$ cat src/rtl/instruction_fetch_unit.sv
// Instruction fetch stage: owns the program counter, drives the instruction
// memory word address, and pairs the returned word with its byte PC and a
// valid bit for decode. Handles stall, branch redirect and end-of-memory halt.
// The instruction memory registers its output, so a word read at one edge
// appears at instructionIn after that edge.

module instruction_fetch_unit #(
   parameter logic [63:0] RESET_PC  = 64'd0,
   parameter int unsigned MEM_WORDS = 1000
) (
   input  logic        clock,
   input  logic        reset,
   input  logic        stall,
   input  logic        branchTaken,
   input  logic [63:0] branchTarget,
   output logic [63:0] readAddress,
   input  logic [31:0] instructionIn,
   output logic [31:0] instructionOut,
   output logic [63:0] pcOut,
   output logic        validOut,
   output logic        halted,
   output logic [31:0] fetchCount
);

   localparam int unsigned PC_W  = 64;
   localparam int unsigned CNT_W = 32;
   localparam logic [PC_W-1:0] PC_STEP   = PC_W'(4);
   localparam logic [PC_W-1:0] MEM_LIMIT = PC_W'(MEM_WORDS);

   // fetch-side PC (address presented to memory) and decode-side PC/valid
   logic [PC_W-1:0]  pc_f;
   logic [PC_W-1:0]  pc_d;
   logic             valid_d;
   logic [CNT_W-1:0] fetch_cnt;

   logic [PC_W-1:0]  pc_f_next;
   logic [PC_W-1:0]  pc_d_next;
   logic             valid_d_next;
   logic             count_en;
   logic [PC_W-1:0]  branch_pc;
   logic             fetch_halted;

   // low target bits are discarded: targets are always word aligned
   logic             unused_target_bits;

   // redirect target with the byte offset forced to zero
   assign branch_pc          = {branchTarget[63:2], 2'b00};
   assign unused_target_bits = ^branchTarget[1:0];

   // fetch stops once the fetch PC points past the end of instruction memory
   assign fetch_halted = (pc_f >> 2) >= MEM_LIMIT;

   // while stalled, re-read the decode-side word so the memory output holds
   assign readAddress = stall ? (pc_d >> 2) : (pc_f >> 2);

   // decode-side outputs come straight from state; the word passes through
   assign instructionOut = instructionIn;
   assign pcOut          = pc_d;
   assign validOut       = valid_d;
   assign halted         = fetch_halted;
   assign fetchCount     = fetch_cnt;

   // next-state selection: redirect, then stall, then halt, then sequential fetch
   always_comb begin
      pc_f_next    = pc_f;
      pc_d_next    = pc_d;
      valid_d_next = valid_d;
      count_en     = valid_d && !stall;

      if (branchTaken) begin
         pc_f_next    = branch_pc;
         valid_d_next = 1'b0;
      end else if (stall) begin
         pc_f_next    = pc_f;
         valid_d_next = valid_d;
      end else if (fetch_halted) begin
         valid_d_next = 1'b0;
      end else begin
         pc_d_next    = pc_f;
         valid_d_next = 1'b1;
         pc_f_next    = pc_f + PC_STEP;
      end
   end

   // PC / valid state with asynchronous reset
   always_ff @(posedge clock or posedge reset) begin
      if (reset) begin
         pc_f    <= RESET_PC;
         pc_d    <= '0;
         valid_d <= 1'b0;
      end else begin
         pc_f    <= pc_f_next;
         pc_d    <= pc_d_next;
         valid_d <= valid_d_next;
      end
   end

   // delivered-instruction counter, wraps modulo 2^32
   always_ff @(posedge clock or posedge reset) begin
      if (reset) begin
         fetch_cnt <= '0;
      end else if (count_en) begin
         fetch_cnt <= fetch_cnt + CNT_W'(1);
      end
   end

endmodule

$ cat config.mk
export PLATFORM = asap7
export DESIGN_NAME = instruction_fetch_unit
export DESIGN_NICKNAME = d
export VERILOG_FILES = /design/src/rtl/instruction_fetch_unit.sv
export SDC_FILE = /design/constraint.sdc
export NUM_CORES = 1
export LEC_CHECK = 0
export ABC_AREA = 1
export ABC_CLOCK_PERIOD_IN_PS = 470
export BUFFER_PORTS_ARGS = -buffer_cell BUFx4_ASAP7_75t_R
export CAP_MARGIN = 20
export CORE_ASPECT_RATIO = 1.75
export CORE_UTILIZATION = 53
export CORNER = TC
export DETAILED_ROUTE_END_ITERATION = 10
export GPL_TIMING_DRIVEN = 0
export PLACE_DENSITY_LB_ADDON = 0.25
export SYNTH_ARGS = -nofsm -noshare
export SYNTH_HDL_FRONTEND = slang
export SYNTH_SLANG_ARGS = --single-unit
$ cat constraint.sdc
# times in ps, capacitances in fF
create_clock -name clock -period 470 [get_ports clock]
set_input_delay 23.5 -clock clock [delete_from_list [all_inputs] [get_ports clock]]
set_output_delay 23.5 -clock clock [all_outputs]
set_load 5 [all_outputs]
==> impl_metrics.csv, run 1 <==
group,metric,value,unit
outcome,status,"completed",
sta,max_freq,2820,MHz
synth,synth-adder-area-share,0,%
synth,avgSynthCellArea,0.140,µm²
clock_tree,cts_made_buffers,17,
setup_path,crit_fanout,5,
clock_tree,cts-root-buf,"BUFx4",
sta,tightest_slew,152,ps
floorplanning,io_pins,294,
flow_run,max-cap-violations,0,
power_and_ir_drop,p_leak,151,nW
clock_tree,cts.sinks,157,
clock_tree,cts.clk_slew.worst_paths,16,ps
power_and_ir_drop,power_density,4910,nW/µm²
grt,first_global_vias,9777,
layout,drive_above_1_share,43.6,%
worst_hold_path,hold_class,"input pin to flip-flop",
detailed_routing,vias,9875,
synth,synth_compound_area_share,14.0,%
floorplanning,rows,75,
layout,fillers,1131,
setup_path,end_kind,"output pin",
synth,synthSimpleGateAreaFrac,25.1,%
sta,finalCriticalPeriod,355,ps
clock_tree,cts_resized,0,
synth,ys_seq_area_share,47.5,%
clock_tree,cts_tree,"built",
synth,ys_types,27,
layout,nNetsFinal,1611,
synth,synth_comb_area_leader,"simple AND/OR/NAND/NOR gates",
floorplanning,die_w,13.6,µm
synth,ys_warn_count,1,
setup_path,path_cells,"NOR2x2 -> NAND2x1 -> NOR2x1 -> NOR2x1 -> NAND2x2 -> NOR2x2 -> INVx1 -> BUFx4",
detailed_routing,vias_per_cell,5.90,
sta,slew_viol_final,0,
detailed_routing,wire_per_inst,1.87,µm
setup_path,crit_buf_inv,2,
detailed_routing,postRouteWirelength,3.12,mm
synth,yosys_register_bits,157,
grt,grt_max_degree,58,
clock_tree,insertion_delay,90,ps
grt,grt.total_usage,12.9,%
power_and_ir_drop,p_sw,0.296,mW
layout,mostFrequentLayoutCells,"BUFx4 (255), BUFx2 (250), DFFASRHQNx1 (157), TIEHIx1 (157)",
detailed_routing,antenna_left,0,
sta,setup_violations,0,
synth,syn_inst,895,
grt,grt_overflow,0,
sta,post-route-period-util,75.5,%
power_and_ir_drop,internal_power,0.597,mW
sta,slew_headroom,52.4,%
floorplanning,die_area,304,µm²
synth,netlist_area,125,µm²
sta,clock_skew,9.20,ps
power_and_ir_drop,comb_power_share,25.6,%
layout,finalCoreUtilization,77.8,%
clock_tree,postCtsHoldBufs,179,
setup_path,slowest_stage,"DFFASRHQNx1",
power_and_ir_drop,power_switching_share,33.2,%
grt,grt_pass1_wl,4.90,mm
layout,antenna_cells,0,
setup_path,cpPeakStageDelay,86,ps
clock_tree,postCtsSetupBuffers,0,
clock_tree,htreeDepth,4,
place,portBuffers,254,
setup_path,cp-start-kind,"flip-flop",
layout,ff_latch_area,59.5,µm²
layout,layout_commonest_cell,"BUFx4",
place,place_ws,121,ps
clock_tree,clockBufferDepth,2,
place,gp_congestion,0.571,
detailed_routing,drtIter0Drc,107,
floorplanning,start_util,53.5,%
sta,final.setup.tns,0,ps
layout,area_delta_synth_final,45.4,%
setup_path,required,447,ps
layout,multi_input_area,53.6,µm²
sta,hold_viol,0,
sta,setup_ws,115,ps
floorplanning,fp.coreArea,234,µm²
power_and_ir_drop,power,0.894,mW
setup_path,crit_type,"flip-flop to output pin",
floorplanning,die_y,22.3,µm
synth,synth-xor-area-share,3.71,%
power_and_ir_drop,peakVddDrop,2170,µV
setup_path,crit_family,"simple AND/OR/NAND/NOR gates",
setup_path,worstPathArrival,332,ps
place,dpl.hpwl,2.37,mm
detailed_routing,drt-pass1-iter-count,4,
sta,rsz0062_at_grt,"false",
detailed_routing,drc,0,
power_and_ir_drop,seqPwrFrac,34.1,%
power_and_ir_drop,clkPwrFrac,40.3,%
## cell usage after synthesis
cell | number | share of area, %
NOR2x1 | 115 | 8.0
NAND2x2 | 3 | 0.35
AO22x1 | 1 | 0.10
TIEHIx1 | 1 | 0.035
DFFASRHQNx1 | 157 | 48
BUFx3 | 1 | 0.070
OR3x1 | 3 | 0.21
AND3x1 | 10 | 0.70
AO21x1 | 76 | 5.3
NAND2x1 | 117 | 8.2
INVx1 | 118 | 4.1
AND4x1 | 3 | 0.24
NAND3x1 | 13 | 1.7
OAI21x1 | 68 | 6.3
AOI21x1 | 13 | 1.2
AND2x2 | 63 | 4.4
TIELOx1 | 1 | 0.035
INVx6 | 1 | 0.093
NOR2x2 | 5 | 0.58
INVx2 | 1 | 0.047
BUFx12f | 4 | 0.84
BUFx6f | 4 | 0.47
OR2x2 | 1 | 0.070
OA21x2 | 13 | 1.1
NOR3x1 | 5 | 0.64
BUFx2 | 69 | 4.0
XOR2x2 | 29 | 3.7
## cells by family after synthesis
| family | after synthesis |
|---|---|
| other cells | 2 |
| compound gates | 171 |
| buf+inv | 198 |
| simple gates | 338 |
| xor+xnor | 29 |
| flops | 157 |
## worst register-to-register path, stage by stage, from the launching register on
cell and delay, ps:
DFFASRHQNx1 74, NAND2x1 24, NOR2x1 16, NAND2x1 17
NOR2x1 20, NAND2x2 20, NOR2x2 21, AOI21x1 48
INVx6 32, BUFx12f 33, OAI21x1 19
## routing by layer
layer / GRT usage (%) / wire length, µm / up-vias
M7: 0 / 0 / -
M6: 0 / 0 / 0
M5: 4.52 / 151 / 0
M4: 4.34 / 289 / 175
M3: 29.5 / 1740 / 620
M2: 24.2 / 941 / 5304
M1: - / - / 3776
## area by class of cell
type / count / area share, %
sequential: 157 / 32.7
multi-input combinational: 538 / 29.4
timing repair buffer: 438 / 22.1
tie: 161 / 3.87
buffer: 78 / 3.71
inverter: 120 / 2.95
clock buffer: 24 / 2.54
tap: 150 / 2.40
clock inverter: 8 / 0.352
## final timing paths
check	slack [ps]	endpoint	from	cells past startpoint
setup / recovery	115	halted	pc_f[8]$_DFFE_PP0P_	8
setup reg to reg	123	pc_f[14]$_DFFE_PP0P_	pc_f[39]$_DFFE_PP0P_	10
min in group asynchronous	18	pcOut[7]$_DFFE_PP0P_	reset	6
max in group asynchronous	345	pc_f[15]$_DFFE_PP0P_	reset	7
hold reg to reg	61	pc_f[62]$_DFFE_PP0P_	pc_f[62]$_DFFE_PP0P_	1
hold / removal	5	pc_f[62]$_DFFE_PP0P_	branchTaken	4
## power groups by stage
stage | clock, mW | combinational [mW] | sequential [mW]
global route | 0.376 | 0.239 | 0.306
finish | 0.360 | 0.229 | 0.305
detailed placement | 0 | 0.201 | 0.311
CTS | 0.364 | 0.228 | 0.305
floorplan | 0 | 0.141 | 0.309
global placement | 0 | 0.197 | 0.312
## metrics by stage
| step | cell area (µm²) | hold slack [ps] | cells |
|---|---|---|---|
| floorplan | 132 | 28.0 | 1054 |
| global placement | 163 | 53.7 | 1458 |
| detailed placement | 164 | 54.1 | 1461 |
| CTS | 182 | 0.155 | 1672 |
| global route | 182 | 1.62 | 1674 |
| finish | 182 | 5.06 | 1674 |
## sequential cells by signal, indices dropped and copies added, names as in the netlist
signal	count
validOut	1
pcOut	62
fetchCount	32
pc_f	62
No activity file was read; power rests on OpenSTA's default activity.
==> run 2, diff against run 1 <==
Settings changed: ABC_CLOCK_PERIOD_IN_PS 470 to 320, CORE_UTILIZATION 53 to 48.
Clock period 470 ps to 320 ps, I/O delays scaled along.
==> impl_metrics.csv, run 2 (synthesized netlist as in run 1, its figures left out) <==
group,metric,value,unit
setup_path,worst-r2r-cell-count,12,
sta,finalCriticalPeriod,321,ps
floorplanning,rows,78,
power_and_ir_drop,p_leak,160,nW
layout,mostFrequentLayoutCells,"BUFx2 (264), BUFx4 (254), DFFASRHQNx1 (157), TIEHIx1 (157)",
setup_path,regToRegStartpoint,"pc_f[46]$_DFFE_PP0P_",
place,gp_congestion,0.573,
setup_path,cp-start-kind,"flip-flop",
detailed_routing,wire_per_inst,1.85,µm
layout,area_delta_synth_final,51.5,%
power_and_ir_drop,power,1.36,mW
clock_tree,cts.clk_slew.worst_paths,16,ps
grt,first_global_vias,9916,
detailed_routing,postRouteWirelength,3.27,mm
layout,fillers,1256,
setup_path,crit_buf_inv,2,
sta,setup_ws,-0.962,ps
outcome,status,"complete, but fails checks",
power_and_ir_drop,comb_power_share,28.3,%
setup_path,cp.depth,8,
power_and_ir_drop,p_sw,0.436,mW
sta,final.setup.tns,-0.962,ps
clock_tree,cts_made_buffers,17,
setup_path,crit_family,"simple AND/OR/NAND/NOR gates",
grt,grt.total_usage,12.1,%
grt,grt_max_degree,54,
layout,nNetsFinal,1698,
power_and_ir_drop,power_density,7160,nW/µm²
setup_path,slowest_stage,"DFFASRHQNx1",
setup_path,worstPathArrival,305,ps
layout,fin_area,190,µm²
floorplanning,fp.coreArea,256,µm²
setup_path,crit_start,"pc_f[46]$_DFFE_PP0P_",
place,portBuffers,254,
setup_path,r2r_end,"pc_f[48]$_DFFE_PP0P_",
layout,drive_above_1_share,46.7,%
worst_hold_path,hp-start,"branchTarget[4]",
floorplanning,die_area,332,µm²
setup_path,crit_type,"flip-flop to output pin",
clock_tree,insertion_delay,87,ps
clock_tree,clockBufferDepth,2,
detailed_routing,drc,0,
power_and_ir_drop,seqPwrFrac,32.2,%
place,dpl.hpwl,2.40,mm
sta,slew_viol_final,0,
clock_tree,cts_tree,"built",
detailed_routing,vias,10221,
grt,grt_overflow,0,
power_and_ir_drop,clkPwrFrac,39.5,%
sta,hold_viol,0,
setup_path,crit_end,"halted",
flow_run,max-cap-violations,0,
sta,setup_violations,1,
power_and_ir_drop,peakVddDrop,3580,µV
place,dp.cells,1466,
detailed_routing,drtIter0Drc,145,
power_and_ir_drop,power_switching_share,32.0,%
floorplanning,start_util,49.0,%
floorplanning,die_w,14.2,µm
setup_path,crit_fanout,3,
layout,finalCoreUtilization,74.2,%
sta,post-route-period-util,100,%
sta,max_freq,3120,MHz
setup_path,path_cells,"NAND2x1 -> NOR2x1 -> NAND2x1 -> NOR2x1 -> NAND2x2 -> NOR2x2 -> INVx1 -> BUFx4f",
layout,antenna_cells,0,
layout,layout_commonest_cell,"BUFx2",
clock_tree,cts-root-buf,"BUFx4",
detailed_routing,vias_per_cell,5.79,
place,place_ws,-29.0,ps
outcome,failed_checks,"negative setup slack",
power_and_ir_drop,internal_power,0.923,mW
sta,tightest_slew,196,ps
sta,rsz0062_at_grt,"true",
grt,grt_pass1_wl,5.03,mm
detailed_routing,antenna_left,0,
floorplanning,io_pins,294,
layout,fin_cells,1765,
place,dpl_cell_area,164,µm²
sta,slew_headroom,38.9,%
setup_path,end_kind,"output pin",
setup_path,cpPeakStageDelay,70,ps
clock_tree,cts.sinks,157,
worst_hold_path,hold_class,"input pin to flip-flop",
detailed_routing,drt-pass1-iter-count,3,
clock_tree,htreeDepth,4,
setup_path,rrSetupSlack,2,ps
floorplanning,die_y,23.4,µm
sta,clock_skew,5.84,ps
setup_path,required,304,ps
sta,whs,4.80,ps
==> run 2: cell types whose count changed in the layout (fill, tap and decap cells not counted), sizes merged <==
cell | previous run | this run
INV | 128 | 124
BUF | 540 | 629
==> run 2: worst register-to-register path, stage delays in order, from the launching register on <==
cell and delay, ps:
DFFASRHQNx1 70, NAND2x1 24, NOR2x1 14, NAND2x1 13, NOR2x1 19, NAND2x2 22, NOR2x2 17, BUFx3 22
AOI21x1 19, BUFx6f 25, INVx8 11, BUFx12f 24, OAI21x1 16
==> run 2: what timing repair did <==
item / 4_1_cts / 5_1_grt
pin swaps: 0 / 9
hold buffers: 189 / 14
hold endpoints to repair: 122 / 14
cloned: 0 / 1
gates resized for setup: 6 / 6
setup buffers: 34 / 34
setup endpoints to repair: 85 / 47
==> run 2: layout make-up <==
type	instances	area [µm²]	area share [%]
Multi-Input combinational cell	538	53.7	28.3
Tie cell	161	7.04	3.71
Clock buffer	27	5.03	2.65
Clock inverter	3	0.233	0.123
Inverter	120	5.42	2.86
Timing Repair inverter	1	0.0875	0.0461
Buffer	78	6.87	3.62
Sequential cell	157	59.5	31.3
Timing Repair Buffer	524	47.4	25.0
Tap cell	156	4.55	2.40
==> run 2: power groups by stage <==
| stage | Clock [mW] | Sequential [mW] | Combinational, mW |
|---|---|---|---|
| floorplan | 0 | 0.453 | 0.206 |
| CTS | 0.540 | 0.440 | 0.363 |
| finish | 0.537 | 0.438 | 0.384 |
| global route | 0.560 | 0.439 | 0.400 |
| global placement | 0 | 0.457 | 0.290 |
| detailed placement | 0 | 0.457 | 0.295 |
==> run 2: how the worst min path moves through the flow <==
stage,depth (start not counted),end
after global routing,6,pc_f[47]$_DFFE_PP0P_
final,6,pc_f[4]$_DFFE_PP0P_
after global placement,3,pc_f[21]$_DFFE_PP0P_
after floorplan,2,pc_f[12]$_DFFE_PP0P_
after detailed placement,3,pc_f[15]$_DFFE_PP0P_
after CTS,6,pc_f[43]$_DFFE_PP0P_
==> run 2: routing by layer <==
metal | global-route usage [%] | wire length [µm] | up-vias
M1 | - | - | 3948
M2 | 22.3 | 982 | 5475
M3 | 27.5 | 1820 | 632
M4 | 4.16 | 327 | 164
M5 | 4.44 | 142 | 2
M6 | 0 | 0 | 0
M7 | 0 | 0 | -
